==> config.mk <==
export PLATFORM = ihp-sg13g2
export DESIGN_NAME = merlin_fetch_requester_flat
export DESIGN_NICKNAME = d
export VERILOG_FILES = /design/src/rtl/merlin_fetch_requester_pkg.sv /design/src/rtl/merlin_fetch_requester_if.sv /design/src/rtl/merlin_fetch_requester_tracker.sv /design/src/rtl/merlin_fetch_requester.sv /design/src/flat_wrapper.sv
export SDC_FILE = /design/constraint.sdc
export NUM_CORES = 1
export LEC_CHECK = 0
export ABC_CLOCK_PERIOD_IN_PS = 2080
export BUFFER_PORTS_ARGS = -buffer_cell sg13g2_buf_2
export CORE_ASPECT_RATIO = 0.5
export CORE_MARGIN = 24
export CORE_UTILIZATION = 50
export CTS_CLUSTER_DIAMETER = 200
export DETAILED_ROUTE_END_ITERATION = 6
export PLACE_DENSITY = 0.86
export SYNTH_ARGS = -nofsm -noshare
export SYNTH_HDL_FRONTEND = slang
export SYNTH_SLANG_ARGS = --single-unit
==> constraint.sdc <==
create_clock -name clk_i -period 2.08 [get_ports clk_i]
set_input_delay 0.208 -clock clk_i [delete_from_list [all_inputs] [get_ports clk_i]]
set_output_delay 0.208 -clock clk_i [all_outputs]
set_load 0.01 [all_outputs]
==> src/rtl/merlin_fetch_requester_pkg.sv <==
// Shared definitions for the fetch requester: entry layout, entry width and
// FSM state encodings.
package merlin_fetch_requester_pkg;

    localparam int C_FIFO_WIDTH    = 65;
    localparam int FETCH_RERR_BIT  = 64;
    localparam int FETCH_PC_MSB    = 63;
    localparam int FETCH_PC_LSB    = 32;
    localparam int FETCH_INSTR_MSB = 31;
    localparam int FETCH_INSTR_LSB = 0;

    typedef enum logic [1:0] {
        IDLE = 2'd0,
        RUN  = 2'd1,
        HALT = 2'd2
    } fetch_state_e;

    function automatic logic [C_FIFO_WIDTH-1:0] fetch_entry(
        input logic        rerr,
        input logic [31:0] pc,
        input logic [31:0] instr
    );
        return {rerr, pc, instr};
    endfunction

endpackage

==> src/rtl/merlin_fetch_requester_if.sv <==
// Instruction bus and fetch FIFO write-side signals. The requester is the
// master; the bus/FIFO side is the slave.
interface merlin_fetch_requester_if;
    import merlin_fetch_requester_pkg::*;

    logic                    ireqvalid_o;
    logic                    ireqready_i;
    logic [31:0]             ireqaddr_o;
    logic                    irspvalid_i;
    logic                    irsprerr_i;
    logic [31:0]             irspdata_i;
    logic                    fifo_flush_o;
    logic                    fifo_wr_o;
    logic [C_FIFO_WIDTH-1:0] fifo_din_o;
    logic                    fifo_rd_i;

    modport master (
        output ireqvalid_o, ireqaddr_o, fifo_flush_o, fifo_wr_o, fifo_din_o,
        input  ireqready_i, irspvalid_i, irsprerr_i, irspdata_i, fifo_rd_i
    );

    modport slave (
        input  ireqvalid_o, ireqaddr_o, fifo_flush_o, fifo_wr_o, fifo_din_o,
        output ireqready_i, irspvalid_i, irsprerr_i, irspdata_i, fifo_rd_i
    );

endinterface

==> src/rtl/merlin_fetch_requester_tracker.sv <==
// Credit bookkeeping for the fetch requester: requests in flight, stale
// responses still to be discarded, and FIFO occupancy.
module merlin_fetch_tracker #(
    parameter int C_FIFO_DEPTH_X    = 1,
    parameter int C_MAX_OUTSTANDING = 4
) (
    input  logic clk_i,
    input  logic reset_i,
    input  logic accept_i,
    input  logic rsp_valid_i,
    input  logic push_i,
    input  logic pop_i,
    input  logic pc_load_i,
    output logic credit_ok_o,
    output logic drop_o
);

    localparam int          OW       = C_FIFO_DEPTH_X + 1;
    localparam int          IW       = $clog2(C_MAX_OUTSTANDING) + 1;
    localparam logic [31:0] DEPTH    = 32'(1 << C_FIFO_DEPTH_X);
    localparam logic [31:0] MAX_OUTS = 32'(C_MAX_OUTSTANDING);

    logic [OW-1:0] occ_q;
    logic [IW-1:0] inflight_q;
    logic [IW-1:0] drop_q;
    logic [IW-1:0] inflight_next;
    logic [31:0]   claimed;

    // Every response retires one in-flight request, whether pushed or dropped.
    assign inflight_next = inflight_q + IW'(accept_i) - IW'(rsp_valid_i);
    assign drop_o        = (drop_q != '0);

    // Entries already stored plus live requests must leave room in the FIFO.
    always_comb begin
        claimed     = 32'(occ_q) + 32'(inflight_q) - 32'(drop_q);
        credit_ok_o = (claimed < DEPTH) && (32'(inflight_q) < MAX_OUTS);
    end

    // Counter update; a redirect turns everything in flight into stale traffic.
    always_ff @(posedge clk_i) begin
        if (reset_i) begin
            occ_q      <= '0;
            inflight_q <= '0;
            drop_q     <= '0;
        end else begin
            inflight_q <= inflight_next;
            if (pc_load_i) begin
                drop_q <= inflight_next;
                occ_q  <= '0;
            end else begin
                if (rsp_valid_i && drop_o)
                    drop_q <= drop_q - IW'(1);
                occ_q <= occ_q + OW'(push_i) - OW'(pop_i);
            end
        end
    end

`ifndef SYNTHESIS
    rsp_needs_inflight: assert property (@(posedge clk_i) disable iff (reset_i)
        !(rsp_valid_i && (inflight_q == '0)));
    pop_needs_entry: assert property (@(posedge clk_i) disable iff (reset_i)
        !(pop_i && (occ_q == '0)));
`endif

endmodule

==> src/rtl/merlin_fetch_requester.sv <==
// Instruction fetch requester: issues sequential word fetches, tags in-order
// responses with their PC and pushes them into the fetch FIFO.
// Optional macro RV_FETCH_PERF_EN adds saturating drop/stall counters.
//
// state | meaning
// IDLE  | after reset, no requests until the first redirect
// RUN   | issuing requests while FIFO credit and outstanding limit allow
// HALT  | bus error seen; no new requests, in-flight responses still pushed
module merlin_fetch_requester
    import merlin_fetch_requester_pkg::*;
#(
    parameter int C_FIFO_DEPTH_X    = 1,
    parameter int C_MAX_OUTSTANDING = 4
) (
    input  logic        clk_i,
    input  logic        reset_i,
    input  logic        pc_load_i,
    input  logic [31:0] pc_i,
    merlin_fetch_requester_if.master bus
`ifdef RV_FETCH_PERF_EN
    ,
    output logic [31:0] perf_drop_o,
    output logic [31:0] perf_stall_o
`endif
);

    fetch_state_e state_q;
    logic [31:0]  req_pc_q;
    logic [31:0]  rsp_pc_q;
    logic         credit_ok;
    logic         drop;
    logic         req_valid;
    logic         accept;
    logic         push;
    logic         pc_align_unused;

    assign pc_align_unused = ^pc_i[1:0];

    assign req_valid = ~reset_i & (state_q == RUN) & ~pc_load_i & credit_ok;
    assign accept    = req_valid & bus.ireqready_i;
    assign push      = ~reset_i & bus.irspvalid_i & ~drop & ~pc_load_i;

    assign bus.ireqvalid_o  = req_valid;
    assign bus.ireqaddr_o   = req_pc_q;
    assign bus.fifo_flush_o = pc_load_i & ~reset_i;
    assign bus.fifo_wr_o    = push;
    assign bus.fifo_din_o   = fetch_entry(bus.irsprerr_i, rsp_pc_q, bus.irspdata_i);

    merlin_fetch_tracker #(
        .C_FIFO_DEPTH_X    (C_FIFO_DEPTH_X),
        .C_MAX_OUTSTANDING (C_MAX_OUTSTANDING)
    ) u_tracker (
        .clk_i       (clk_i),
        .reset_i     (reset_i),
        .accept_i    (accept),
        .rsp_valid_i (bus.irspvalid_i),
        .push_i      (push),
        .pop_i       (bus.fifo_rd_i),
        .pc_load_i   (pc_load_i),
        .credit_ok_o (credit_ok),
        .drop_o      (drop)
    );

    // Sequencing FSM plus request/response PCs; a redirect always restarts fetch.
    always_ff @(posedge clk_i) begin
        if (reset_i) begin
            state_q  <= IDLE;
            req_pc_q <= '0;
            rsp_pc_q <= '0;
        end else if (pc_load_i) begin
            state_q  <= RUN;
            req_pc_q <= {pc_i[31:2], 2'b00};
            rsp_pc_q <= {pc_i[31:2], 2'b00};
        end else begin
            if (accept)
                req_pc_q <= req_pc_q + 32'd4;
            if (push)
                rsp_pc_q <= rsp_pc_q + 32'd4;
            if ((state_q == RUN) && push && bus.irsprerr_i)
                state_q <= HALT;
        end
    end

`ifdef RV_FETCH_PERF_EN
    logic [31:0] perf_drop_q;
    logic [31:0] perf_stall_q;

    // Saturating counts of discarded responses and credit-limited RUN cycles.
    always_ff @(posedge clk_i) begin
        if (reset_i) begin
            perf_drop_q  <= '0;
            perf_stall_q <= '0;
        end else begin
            if (bus.irspvalid_i && (drop || pc_load_i) && (perf_drop_q != '1))
                perf_drop_q <= perf_drop_q + 32'd1;
            if ((state_q == RUN) && !pc_load_i && !credit_ok && (perf_stall_q != '1))
                perf_stall_q <= perf_stall_q + 32'd1;
        end
    end

    assign perf_drop_o  = perf_drop_q;
    assign perf_stall_o = perf_stall_q;
`endif

endmodule

==> src/flat_wrapper.sv <==
// flat-port wrapper written by rule: the top's interface ports become plain ports
module merlin_fetch_requester_flat import merlin_fetch_requester_pkg::*;
#(
    parameter int C_FIFO_DEPTH_X    = 1,
    parameter int C_MAX_OUTSTANDING = 4
)
  (clk_i, reset_i, pc_load_i, pc_i, bus_ireqvalid_o, bus_ireqaddr_o, bus_fifo_flush_o, bus_fifo_wr_o, bus_fifo_din_o, bus_ireqready_i, bus_irspvalid_i, bus_irsprerr_i, bus_irspdata_i, bus_fifo_rd_i);
  merlin_fetch_requester_if bus_i ();
  input  logic clk_i;
  input  logic reset_i;
  input  logic pc_load_i;
  input  logic [31:0] pc_i;
  output wire logic [$bits(bus_i.ireqvalid_o)-1:0] bus_ireqvalid_o;
  output wire logic [$bits(bus_i.ireqaddr_o)-1:0] bus_ireqaddr_o;
  output wire logic [$bits(bus_i.fifo_flush_o)-1:0] bus_fifo_flush_o;
  output wire logic [$bits(bus_i.fifo_wr_o)-1:0] bus_fifo_wr_o;
  output wire logic [$bits(bus_i.fifo_din_o)-1:0] bus_fifo_din_o;
  input wire logic [$bits(bus_i.ireqready_i)-1:0] bus_ireqready_i;
  input wire logic [$bits(bus_i.irspvalid_i)-1:0] bus_irspvalid_i;
  input wire logic [$bits(bus_i.irsprerr_i)-1:0] bus_irsprerr_i;
  input wire logic [$bits(bus_i.irspdata_i)-1:0] bus_irspdata_i;
  input wire logic [$bits(bus_i.fifo_rd_i)-1:0] bus_fifo_rd_i;
  assign bus_ireqvalid_o = bus_i.ireqvalid_o;
  assign bus_ireqaddr_o = bus_i.ireqaddr_o;
  assign bus_fifo_flush_o = bus_i.fifo_flush_o;
  assign bus_fifo_wr_o = bus_i.fifo_wr_o;
  assign bus_fifo_din_o = bus_i.fifo_din_o;
  assign bus_i.ireqready_i = bus_ireqready_i;
  assign bus_i.irspvalid_i = bus_irspvalid_i;
  assign bus_i.irsprerr_i = bus_irsprerr_i;
  assign bus_i.irspdata_i = bus_irspdata_i;
  assign bus_i.fifo_rd_i = bus_fifo_rd_i;
  merlin_fetch_requester #(.C_FIFO_DEPTH_X(C_FIFO_DEPTH_X), .C_MAX_OUTSTANDING(C_MAX_OUTSTANDING)) u_core (.clk_i(clk_i), .reset_i(reset_i), .pc_load_i(pc_load_i), .pc_i(pc_i), .bus(bus_i));
endmodule
# Word level (Yosys, flattened, before mapping)
# Index checks and enable logic that the tools add are counted.
# totals
out_inout_bits	100
ff_bits	74
mem_bits_rw	0
inputBits	71
word_cells	50
latchBits	0
memories	0
mem_bits_ro	0
# classes
n_shift	0
n_reduce_logical	10
n_bitwise	11
div_mod_pow	0
muxes	8
order_cmp	2
n_mul	0
n_eq_ne	1
add_sub_neg	9
# op_table
operator	count
32-bit 2-to-1 mux	4
32-bit by 3-bit adder with 32-bit output (second input constant)	2
32-bit by 2-bit less-than comparator with 1-bit output (second input constant)	1
1-bit AND	8
2-bit nonzero test	4
3-bit 2-to-1 mux	2
4-bit by 3-bit subtractor with 5-bit output	1
2-bit by 3-bit adder with 4-bit output	1
1-bit logical AND	4
3-bit by 1-bit adder with 3-bit output	1
3-bit less-than comparator (second input constant)	1
1-bit NOT	3
3-bit nonzero test	1
3-bit by 1-bit subtractor with 3-bit output	1
3-bit by 1-bit subtractor with 3-bit output (second input constant)	1
2-bit by 1-bit adder with 2-bit output	1
2-bit by 1-bit == test with 1-bit output (second input constant)	1
1-bit 2-to-1 mux	2
2-bit OR reduction	1
2-bit by 1-bit subtractor with 2-bit output	1

# Longest topological paths before layout
# Gate-level depths: netlist of run 1.
# depth
depth_word	9
mapped_depth	12

# By module
# From an unflattened synthesis of run 1, not the netlist that was laid out.
# unflattened
hier_cells	547
hier_area_um2	8173.8
# modules_own_cells
mod	seq_area_each_um2	area_per_inst_um2	cells_per_inst	instances
merlin_fetch_requester	3037.3	7123.3	476	1
merlin_fetch_tracker	391.9	1050.5	71	1

# Least setup slack after synthesis of run 1
# Ideal clock, no wire load.
# synth_path
path_kind	register -> register
from	reg u_core.u_tracker.inflight_q[1]
to	reg u_core.req_pc_q[29], in the netlist u_core.bus.ireqaddr_o[29]
setup_time_ps	125
stages_incl_launch_ff	11
setup_slack_ps	412
t_arrival_ps	1544
t_required_ps	1955
synth_period_minus_slack_ps	1668
cell_sequence	dfrbpq_1 > buf_16 > xnor2_1 > xnor2_1 > o21ai_1 > a221oi_1 > a221oi_1 > buf_4 > nor4_2 > mux2_1 > a21oi_2
# synth_via
elab_chain_cells	7
# synth_rtl
item	line	text
from (decl)	merlin_fetch_requester_tracker.sv:24	logic [IW-1:0] inflight_q;
from (signal assigned)	merlin_fetch_requester_tracker.sv:46	inflight_q <= inflight_next;
2-bit by 3-bit adder with 4-bit output	merlin_fetch_requester_tracker.sv:35	claimed = 32'(occ_q) + 32'(inflight_q) - 32'(drop_q);
4-bit by 3-bit subtractor with 5-bit output	merlin_fetch_requester_tracker.sv:35	
32-bit by 2-bit less-than comparator with 1-bit output	merlin_fetch_requester_tracker.sv:36	credit_ok_o = (claimed < DEPTH) && (32'(inflight_q) < MAX_OUTS);
1-bit logical AND *	merlin_fetch_requester_tracker.sv:36	
1-bit AND *	merlin_fetch_requester.sv:39	assign req_valid = ~reset_i & (state_q == RUN) & ~pc_load_i & credit_ok;
1-bit AND *	merlin_fetch_requester.sv:40	assign accept = req_valid & bus.ireqready_i;
2-bit nonzero test (no source line) *	n/a	
to (signal assigned)	merlin_fetch_requester.sv:72	req_pc_q <= {pc_i[31:2], 2'b00};
to (signal assigned)	merlin_fetch_requester.sv:76	req_pc_q <= req_pc_q + 32'd4;
to (decl)	merlin_fetch_requester.sv:28	logic [31:0] req_pc_q;
# Every way passes the cells marked *; elsewhere a longest branch is shown, timed or not.
# A chain may end at the register's enable or synchronous reset.

# Final worst setup path of run 1
# layout_path
from	reg u_core.u_tracker.occ_q[1]
to	reg u_core.req_pc_q[9], in the netlist u_core.bus.ireqaddr_o[9]
# layout_via
elab_chain_cells	7
# layout_rtl
item	line	text
from (decl)	merlin_fetch_requester_tracker.sv:23	logic [OW-1:0] occ_q;
from (signal assigned)	merlin_fetch_requester_tracker.sv:53	occ_q <= occ_q + OW'(push_i) - OW'(pop_i);
2-bit by 3-bit adder with 4-bit output	merlin_fetch_requester_tracker.sv:35	
4-bit by 3-bit subtractor with 5-bit output	merlin_fetch_requester_tracker.sv:35	
32-bit by 2-bit less-than comparator with 1-bit output	merlin_fetch_requester_tracker.sv:36	
1-bit logical AND	merlin_fetch_requester_tracker.sv:36	
1-bit AND	merlin_fetch_requester.sv:39	
1-bit AND	merlin_fetch_requester.sv:40	
2-bit nonzero test (no source line)	n/a	
# Every way passes these cells.

==> impl_metrics.json, run 1 <==
{
  "status": "finished with violations",
  "violations": "max-fanout violations",
  "crit_chain": "xnor2_1, xnor2_1, buf_1, xnor2_1, nor3_2, and4_1, a21o_2, buf_2, buf_1, o21ai_1, a21oi_1",
  "grt_pass1_vias": 4264,
  "portBuffers": 100,
  "yosys_register_bits": 70,
  "grt_max_degree": 17,
  "seqPwrFrac": 0.489,
  "maxCapViolCount": 0,
  "place.gp.congestion": 0.5087,
  "fillers": 828,
  "path_max_fanout": 8,
  "p_total_w": 0.004064,
  "synth_area_leaders": "dfrbpq_1 40%, a21oi_1 5.6%, buf_1 5.3%",
  "fanout_violations": 1,
  "slew_viol_final": 0,
  "drt_iter0_markers": 345,
  "dpl.hpwl_um": 15530,
  "cts.path.max_buffers": 2,
  "place_area_sq_um": 9437,
  "p_int_w": 0.003261,
  "hold_viol": 0,
  "power.leakage_nw": 417.9,
  "fin_skew_ns": 0.005675,
  "synth_xor_xnor_area_share": 0.08341,
  "multiInputGateArea_sq_um": 4213,
  "layout_common_cells": "102 x buf_2, 70 x dfrbpq_1, 70 x tiehi",
  "antenna_cells": 0,
  "worst_pin_slew_ns": 0.3312,
  "end_kind": "flip-flop",
  "coreArea_sq_um": 16020,
  "final_layout_size_suffix_gt1_frac": 0.1813,
  "rows": 23,
  "clock_sinks": 70,
  "gr-total-overflow": 0,
  "dr_wl_metal3_um": 8076,
  "wl_um": 20050,
  "cpMaxStageDelayCell": "and4_1",
  "ys_seq_area_frac": 0.4022,
  "initial_utilization": 0.5322,
  "root_buffer": "buf_8",
  "setup_viol": 0,
  "post-route-min-period_ns": 1.933,
  "synth_cell_types": 35,
  "tns_ns": 0,
  "relSlewSlack": 0.8679,
  "die_area_sq_um": 32660,
  "drc_errors": 0,
  "fin_util": 0.6415,
  "via_per_inst": 5.931,
  "synth_warnings": 1,
  "metal4_length_um": 946,
  "cpPeakStageDelay_ns": 0.23,
  "clock_power_share": 0.407,
  "fin_nets": 802,
  "syn_area_per_cell_sq_um": 14.78,
  "tritoncts": "done",
  "worst_setup_path_start_kind": "flip-flop",
  "wl_per_cell_um": 27.12,
  "fmax_mhz": 517.2,
  "synth_top_area_frac": 0.4022,
  "switchingPower_w": 0.0008023,
  "setup.worst_path.class": "flip-flop to flip-flop",
  "critical_path.most_common_cell": "xnor2_1",
  "grt.total_usage": 0.08009,
  "synth_area_sq_um": 8528,
  "clkLatencyLatePin_ns": 0.29,
  "cts.clk_slew.worst_paths_ns": 0.03,
  "seq_area_sq_um": 3429,
  "required_ns": 2.24,
  "synthMuxAreaShare": 0.01489,
  "period_share": 0.9295,
  "synth_top_cell_by_area": "dfrbpq_1",
  "final_common_cell": "buf_2",
  "io_pins": 171,
  "fin_area_sq_um": 10280,
  "vias": 4383,
  "antenna_found_initial": 0,
  "synthFlopType": "dfrbpq_1",
  "synth_comb_area_leader": "simple AND/OR/NAND/NOR gates",
  "synthSimpleGateAreaFrac": 0.2638,
  "crit_arrival_ns": 2.10,
  "die_h_um": 140.3,
  "taps": 0,
  "combPwrFrac": 0.104,
  "peakVddDrop_uv": 4404,
  "powerDensity_nw_per_um2": 395.3,
  "drtAntennaViolNets": 0,
  "hold_slack_ns": 0.1114,
  "synth-compound-area-share": 0.1306,
  "dr.pass1.iters": 5,
  "hold_class": "primary input to flip-flop",
  "numCtsBuffers": 17,
  "wl_metal2_um": 11020,
  "dieWidth_um": 232.7,
  "netlist_instances": 577,
  "p_sw_frac": 0.1974,
  "syn_to_final_growth_pct": 20.55,
  "grt_pass1_wl_um": 29870,
  "htree_levels": 4
}
## stage by stage
step	instances	setup WS [ns]
floorplan	649	0.4119
global placement	709	0.2230
detailed placement	709	0.1651
CTS	738	0.06121
global route	739	-0.01682
finish	739	0.1466
## worst paths after layout
kind                                                      startpoint                                    end  slack (ns)  depth (start not counted)
worst max-delay path            u_core.u_tracker.occ_q[1]$_SDFF_PP0_  u_core.bus.ireqaddr_o[9]$_SDFFE_PP0P_        0.15                         11
worst max register to register  u_core.u_tracker.occ_q[1]$_SDFF_PP0_  u_core.bus.ireqaddr_o[9]$_SDFFE_PP0P_        0.15                         11
worst min-delay path                                        pc_i[15]       u_core.rsp_pc_q[15]$_SDFFE_PP0P_        0.11                          3
worst min register to register        u_core.state_q[0]$_SDFFE_PP0P_         u_core.state_q[0]$_SDFFE_PP0P_        0.33                          2
## power groups by stage
stage / clock, W / combinational (W) / sequential [W]
detailed placement: 0 / 0.000395 / 0.00200
floorplan: 0 / 0.000327 / 0.00199
global placement: 0 / 0.000388 / 0.00200
CTS: 0.00167 / 0.000408 / 0.00199
finish: 0.00165 / 0.000423 / 0.00199
global route: 0.00173 / 0.000466 / 0.00200
## per-layer routing
metal,GRT usage,share of wire,vias up
Metal2,0.2115,0.55,1972
Metal1,-,-,2229
Metal4,0.003930,0.047,0
Metal5,0,0,-
Metal3,0.1167,0.40,182
## state kept, by name, indices dropped and copies added (netlist names)
signal                       count
u_core.rsp_pc_q                 30
u_core.state_q                   2
u_core.u_tracker.drop_q          3
u_core.u_tracker.inflight_q      3
u_core.u_tracker.occ_q           2
u_core.bus.ireqaddr_o           30
## worst max-delay path: cells and delay by family (launching register included)
family                 cells  cell delay (ns)
flip-flops                 1             0.22
XOR/XNOR                   3             0.40
AND/OR/NAND/NOR            2             0.40
buffers and inverters      3             0.48
AO/OA/AOI/OAI              3             0.32
## cells in the mapped netlist, types with 3 or more instances
cell,count
dfrbpq_1,70
buf_1,62
a21oi_1,53
nor2_1,50
nand2_1,43
o21ai_1,39
and2_1,33
nand3_1,31
xnor2_1,29
xor2_1,20
nor2b_1,19
inv_1,15
a22oi_1,14
nand4_1,13
and4_1,10
nor3_1,9
and3_1,8
nor4_2,8
mux2_1,7
buf_4,6
nand2b_1,5
a221oi_1,4
buf_8,4
nand3b_1,4
nor4_1,4
buf_16,3
or2_1,3
## kinds of logic (layout without fill, tap and decap cells)
| family | count (synthesis) | after routing |
|---|---|---|
| buffers and inverters | 93 | 183 |
| XOR/XNOR | 49 | 49 |
| AO/OA/AOI/OAI | 115 | 115 |
| flip-flops | 70 | 70 |
| AND/OR/NAND/NOR | 241 | 241 |
| multiplexers | 7 | 7 |
| other | 2 | 74 |
## cell type report
| class | count | area share |
|---|---|---|
| Tie cell | 74 | 0.05224 |
| Multi-Input combinational cell | 412 | 0.4098 |
| Sequential cell | 70 | 0.3336 |
| Inverter | 15 | 0.007942 |
| Clock inverter | 10 | 0.005295 |
| Timing Repair Buffer | 141 | 0.1182 |
| Clock buffer | 17 | 0.07289 |
## what timing repair did
action                                  4_1_cts  5_1_grt
setup buffers                                 2        1
endpoints found under the setup margin        1       16
endpoints found under the hold margin         0        0
gates resized for setup                       0        4
pin swaps                                     1        3
hold buffers                                  0        0
Note: power is estimated with default switching activity, not from simulation.
==> run 2, diff against run 1 <==
--- a/config.mk
+++ b/config.mk
@@ -7,7 +7,6 @@
 export LEC_CHECK = 0
 export ABC_CLOCK_PERIOD_IN_PS = 2080
 export BUFFER_PORTS_ARGS = -buffer_cell sg13g2_buf_2
-export CORE_ASPECT_RATIO = 0.5
 export CORE_MARGIN = 24
 export CORE_UTILIZATION = 50
 export CTS_CLUSTER_DIAMETER = 200
==> impl_metrics.json, run 2 (synthesis results as in run 1) <==
{
  "status": "finished with violations",
  "rows": 33,
  "rrSetupSlack_ns": 0.12,
  "hold_slack_ns": 0.07113,
  "worst_setup_path_start_kind": "flip-flop",
  "required_ns": 2.29,
  "die_h_um": 178.6,
  "grt.total_usage": 0.08371,
  "crit_chain": "xnor2_1, xnor2_1, buf_2, a21oi_1, a221oi_1, a221oi_1, buf_1, buf_2, nor4_2, xnor2_1, a21oi_1",
  "grt_pass1_wl_um": 30030,
  "drc_errors": 0,
  "grt_pass1_vias": 4341,
  "via_per_inst": 5.907,
  "final_layout_size_suffix_gt1_frac": 0.1815,
  "maxCapViolCount": 0,
  "die_area_sq_um": 31900,
  "powerDensity_nw_per_um2": 342.1,
  "wl_um": 19580,
  "fin_util": 0.6121,
  "reg2reg_depth": 11,
  "setup_viol": 0,
  "grt_setup_unrepaired": "false",
  "clkLatencyLatePin_ns": 0.34,
  "htree_levels": 4,
  "switchingPower_w": 0.0007156,
  "fanout_violations": 1,
  "slew_viol_final": 0,
  "tns_ns": 0,
  "drtAntennaViolNets": 0,
  "initial_utilization": 0.5236,
  "reg2reg_from": "u_core.u_tracker.occ_q[1]$_SDFF_PP0_",
  "crit_arrival_ns": 2.17,
  "final-instance-count-excl-fill": 744,
  "taps": 0,
  "clock_sinks": 70,
  "final_common_cell": "buf_2",
  "grt_max_degree": 17,
  "holdPathStages": 3,
  "worst_pin_slew_ns": 0.4928,
  "fin_nets": 807,
  "root_buffer": "buf_4",
  "layout_common_cells": "103 x buf_2, 70 x dfrbpq_1, 70 x tiehi",
  "setup.worst_path.class": "flip-flop to flip-flop",
  "fmax_mhz": 509.1,
  "cts.path.max_buffers": 2,
  "power.leakage_nw": 443.6,
  "clock_power_share": 0.292,
  "dieWidth_um": 178.6,
  "hold_class": "primary input to flip-flop",
  "dr.pass1.iters": 4,
  "numCtsBuffers": 17,
  "cpMaxStageDelayCell": "dfrbpq_1",
  "dp.cells": 713,
  "drt_iter0_markers": 230,
  "violations": "max-fanout violations",
  "pre_cts_slack_ns": 0.1174,
  "r2r_end": "u_core.bus.ireqaddr_o[26]$_SDFFE_PP0P_",
  "post-route-min-period_ns": 1.964,
  "io_pins": 171,
  "period_share": 0.9443,
  "p_int_w": 0.002694,
  "peakVddDrop_uv": 5632,
  "antenna_cells": 0,
  "combPwrFrac": 0.127,
  "syn_to_final_growth_pct": 16.89,
  "hold_viol": 0,
  "vias": 4395,
  "seqPwrFrac": 0.582,
  "gr-total-overflow": 0,
  "p_sw_frac": 0.2098,
  "coreArea_sq_um": 16290,
  "end_kind": "flip-flop",
  "critical_path.most_common_cell": "xnor2_1",
  "worstHoldStart": "pc_i[8]",
  "place.gp.congestion": 0.5331,
  "cpPeakStageDelay_ns": 0.23,
  "path_max_fanout": 8,
  "wl_per_cell_um": 26.32,
  "antenna_found_initial": 0,
  "cts.clk_slew.worst_paths_ns": 0.03,
  "portBuffers": 100,
  "fin_skew_ns": 0.003770,
  "fin_ws_ns": 0.1158,
  "hold_path_end": "u_core.rsp_pc_q[8]$_SDFFE_PP0P_",
  "tritoncts": "done",
  "relSlewSlack": 0.8034,
  "dpl.hpwl_um": 15730
}
run 2: cell count changes in the layout (fill, tap and decap cells not counted):
cell	previous run	this run
a21oi_2	2	3
nor3_1	8	9
buf_2	102	103
buf_1	38	42
buf_16	16	0
a21oi_1	53	52
buf_8	1	17
nor3_2	1	0
run 2: how the worst max path moves through the flow:
| stage | startpoint | to | slack (ns) | depth (start not counted) |
|---|---|---|---|---|
| after CTS | u_core.u_tracker.occ_q[1]$_SDFF_PP0_ | u_core.bus.ireqaddr_o[26]$_SDFFE_PP0P_ | 0.11 | 10 |
| final | u_core.u_tracker.occ_q[1]$_SDFF_PP0_ | u_core.bus.ireqaddr_o[26]$_SDFFE_PP0P_ | 0.12 | 11 |
| after detailed placement | u_core.u_tracker.occ_q[1]$_SDFF_PP0_ | u_core.bus.ireqaddr_o[23]$_SDFFE_PP0P_ | 0.12 | 9 |
| after floorplan | u_core.u_tracker.inflight_q[1]$_SDFF_PP0_ | u_core.bus.ireqaddr_o[29]$_SDFFE_PP0P_ | 0.41 | 10 |
| after global placement | u_core.u_tracker.occ_q[1]$_SDFF_PP0_ | u_core.bus.ireqaddr_o[20]$_SDFFE_PP0P_ | 0.22 | 9 |
| after global routing | u_core.u_tracker.occ_q[1]$_SDFF_PP0_ | u_core.bus.ireqaddr_o[11]$_SDFFE_PP0P_ | 0.01 | 11 |
run 2: power by group through the flow:
stage          registers (W)  logic [W]  clock network [W]
6_report             0.00198   0.000432           0.000995
5_1_grt              0.00199   0.000474            0.00106
4_1_cts              0.00198   0.000417            0.00101
3_5_place_dp         0.00200   0.000408                  0
3_3_place_gp         0.00199   0.000395                  0
2_1_floorplan        0.00199   0.000327                  0
run 2: area by class of cell:
class,instances,area [sq um]
fillers,884,6318
multi-input cells,412,4211
flip-flops and latches,70,3429
repair buffers,146,1263
tie cells,74,537.1
clock buffers,17,391.9
inverters,15,81.65
clock inverters,10,54.43
run 2: per-stage QoR:
stage          area (sq um)  power [W]
6_report               9968   0.003410
5_1_grt                9968   0.003526
4_1_cts                9936   0.003408
3_5_place_dp           9482   0.002407
3_3_place_gp           9482   0.002388
2_1_floorplan          9050   0.002319
run 2: layer usage:
metal | track usage | wire length, um | vias to the layer above
Metal3 | 0.1315 | 8741 | 136
Metal1 | - | - | 2239
Metal4 | 0.001427 | 699 | 0
Metal2 | 0.2110 | 10140 | 2020
Metal5 | 0 | 0 | -
run 2: repair_timing:
action                     in CTS  in global routing
hold buffers                    0                  0
setup buffers                   1                  3
setup endpoints to repair       1                  6
gates resized for setup         0                  2
pin swaps                       1                  2
run 2: worst max-delay path, delay by kind of cell, from the launching register on:
family,cells,cell delay [ns]
buffers and inverters,3,0.48
AND/OR/NAND/NOR,1,0.17
XOR/XNOR,3,0.42
flip-flops,1,0.23
AO/OA/AOI/OAI,4,0.53
==> run 3, diff against run 2 <==
--- a/config.mk
+++ b/config.mk
@@ -7,11 +7,13 @@
 export LEC_CHECK = 0
 export ABC_CLOCK_PERIOD_IN_PS = 2080
 export BUFFER_PORTS_ARGS = -buffer_cell sg13g2_buf_2
+export CAP_MARGIN = 20
 export CORE_MARGIN = 24
 export CORE_UTILIZATION = 50
 export CTS_CLUSTER_DIAMETER = 200
 export DETAILED_ROUTE_END_ITERATION = 6
 export PLACE_DENSITY = 0.86
+export SLEW_MARGIN = 25
 export SYNTH_ARGS = -nofsm -noshare
 export SYNTH_HDL_FRONTEND = slang
 export SYNTH_SLANG_ARGS = --single-unit
==> constraint.sdc (replaced) <==
create_clock -name clk_i -period 2.08 [get_ports clk_i]
set_input_delay 0.208 -clock clk_i [delete_from_list [all_inputs] [get_ports clk_i]]
set_output_delay 0.208 -clock clk_i [all_outputs]
set_load 0.05 [all_outputs]
==> impl_metrics.json, run 3 (synthesis results as in run 1) <==
{
  "cpPeakStageDelay_ns": 0.23,
  "clkLatencyLatePin_ns": 0.34,
  "fin_nets": 807,
  "taps": 0,
  "fin_skew_ns": 0.005408,
  "htree_levels": 4,
  "powerDensity_nw_per_um2": 352.5,
  "place.gp.congestion": 0.5374,
  "seq_area_sq_um": 3429,
  "tns_ns": 0,
  "fanout_violations": 1,
  "worst_setup_path_start_kind": "flip-flop",
  "end_kind": "flip-flop",
  "period_share": 0.9352,
  "post-route-min-period_ns": 1.945,
  "final_layout_size_suffix_gt1_frac": 0.1774,
  "coreArea_sq_um": 16290,
  "gr-total-overflow": 0,
  "relSlewSlack": 0.8263,
  "setup_viol": 0,
  "antenna_cells": 0,
  "setup.worst_path.class": "flip-flop to flip-flop",
  "io_pins": 171,
  "status": "finished with violations",
  "place_area_sq_um": 9475,
  "grt_setup_unrepaired": "false",
  "via_per_inst": 5.867,
  "fin_area_sq_um": 9943,
  "hold_class": "primary input to flip-flop",
  "die_area_sq_um": 31900,
  "tritoncts": "done",
  "grt.total_usage": 0.08278,
  "drt_iter0_markers": 254,
  "clock_sinks": 70,
  "cts.clk_slew.worst_paths_ns": 0.03,
  "wl_per_cell_um": 26.45,
  "crit_chain": "xnor2_1, xnor2_1, o21ai_1, a221oi_1, a221oi_1, buf_1, buf_2, nor4_2, xnor2_1, a21oi_1",
  "drtAntennaViolNets": 0,
  "path_max_fanout": 8,
  "root_buffer": "buf_4",
  "dieWidth_um": 178.6,
  "dr.pass1.iters": 4,
  "fmax_mhz": 514.1,
  "antenna_found_initial": 0,
  "slew_viol_final": 0,
  "violations": "max-fanout violations",
  "syn_to_final_growth_pct": 16.60,
  "cts_resized": 0,
  "initial_utilization": 0.5236,
  "critical_path.most_common_cell": "xnor2_1",
  "hold_viol": 0,
  "layout_common_cells": "103 x buf_2, 70 x dfrbpq_1, 70 x tiehi",
  "power.leakage_nw": 445.9,
  "required_ns": 2.29,
  "cpMaxStageDelayCell": "dfrbpq_1",
  "grt_pass1_wl_um": 29730,
  "drc_errors": 0,
  "numCtsBuffers": 17,
  "rows": 33,
  "multiInputGateArea_sq_um": 4202,
  "die_h_um": 178.6,
  "wl_metal2_um": 10290,
  "dr_wl_metal3_um": 8570,
  "portBuffers": 100,
  "cts.path.max_buffers": 2,
  "crit_arrival_ns": 2.15,
  "cts_hold_buf": 0,
  "maxCapViolCount": 0,
  "wl_um": 19680,
  "grt_pass1_vias": 4396,
  "fillers": 867,
  "final_common_cell": "buf_2",
  "vias": 4365,
  "worst_pin_slew_ns": 0.4355,
  "dpl.hpwl_um": 15920,
  "peakVddDrop_uv": 4470,
  "grt_max_degree": 17,
  "metal4_length_um": 786
}
## run 3: cell count changes in the layout (fill, tap and decap cells not counted)
cell	previous run	this run
buf_1	42	43
a21oi_2	3	2
buf_8	17	16
nand2_2	1	0
nand2_1	42	43
a21oi_1	52	53
## run 3: where the power goes
part	internal (W)	total (W)	switching [W]
combinational	0.000181	0.000528	0.000347
clock	0.000594	0.000991	0.000397
sequential	0.00192	0.00199	0.0000679
total	0.00269	0.00350	0.000812
## run 3: timing repair
| item | CTS | global route |
|---|---|---|
| pin swaps | 1 | 1 |
| setup buffers | 1 | 2 |
| endpoints found under the setup margin | 1 | 15 |
## run 3: layer usage
layer,global-route usage,part of all wire
Metal5,0,0.0016
Metal2,0.2087,0.52
Metal3,0.1294,0.44
Metal4,0.002141,0.040
## run 3: stage by stage
| stage | setup slack, ns | std cells | util | power (W) | hold slack (ns) |
|---|---|---|---|---|---|
| after global routing | 0.003667 | 744 | 0.6105 | 0.003635 | 0.03799 |
| after floorplan | 0.3638 | 649 | - | 0.002470 | 0.2837 |
| after global placement | 0.1873 | 714 | 0.5818 | 0.002496 | 0.3060 |
| after CTS | 0.1026 | 742 | 0.6096 | 0.003512 | 0.04450 |
| final | 0.1348 | 744 | 0.6105 | 0.003505 | 0.06116 |
| after detailed placement | 0.07662 | 714 | 0.5818 | 0.002517 | 0.3082 |
## run 3: cell type report
| type | count | area share |
|---|---|---|
| repair buffers | 146 | 0.1254 |
| clock buffers | 17 | 0.03942 |
| clock inverters | 10 | 0.005474 |
| multi-input cells | 412 | 0.4226 |
| inverters | 15 | 0.008212 |
| tie cells | 74 | 0.05401 |
| flip-flops and latches | 70 | 0.3449 |
## run 3: final timing paths
kind	startpoint	endpoint	slack [ns]	cells after the start
setup / recovery	u_core.u_tracker.occ_q[1]$_SDFF_PP0_	u_core.bus.ireqaddr_o[24]$_SDFFE_PP0P_	0.13	10
hold / removal	pc_i[15]	u_core.rsp_pc_q[15]$_SDFFE_PP0P_	0.06	3
setup reg to reg	u_core.u_tracker.occ_q[1]$_SDFF_PP0_	u_core.bus.ireqaddr_o[24]$_SDFFE_PP0P_	0.13	10
hold reg to reg	u_core.state_q[1]$_SDFFE_PP0P_	u_core.state_q[1]$_SDFFE_PP0P_	0.32	2
## run 3: worst max-delay path, delay by kind of cell, from the launching register on
family / cells / cell delay [ns]
DFF: 1 / 0.23
xor gates and xnor gates: 3 / 0.44
AOI/OAI and AO/OA: 4 / 0.63
and+or+nand+nor: 1 / 0.19
buffers and inverters: 2 / 0.33
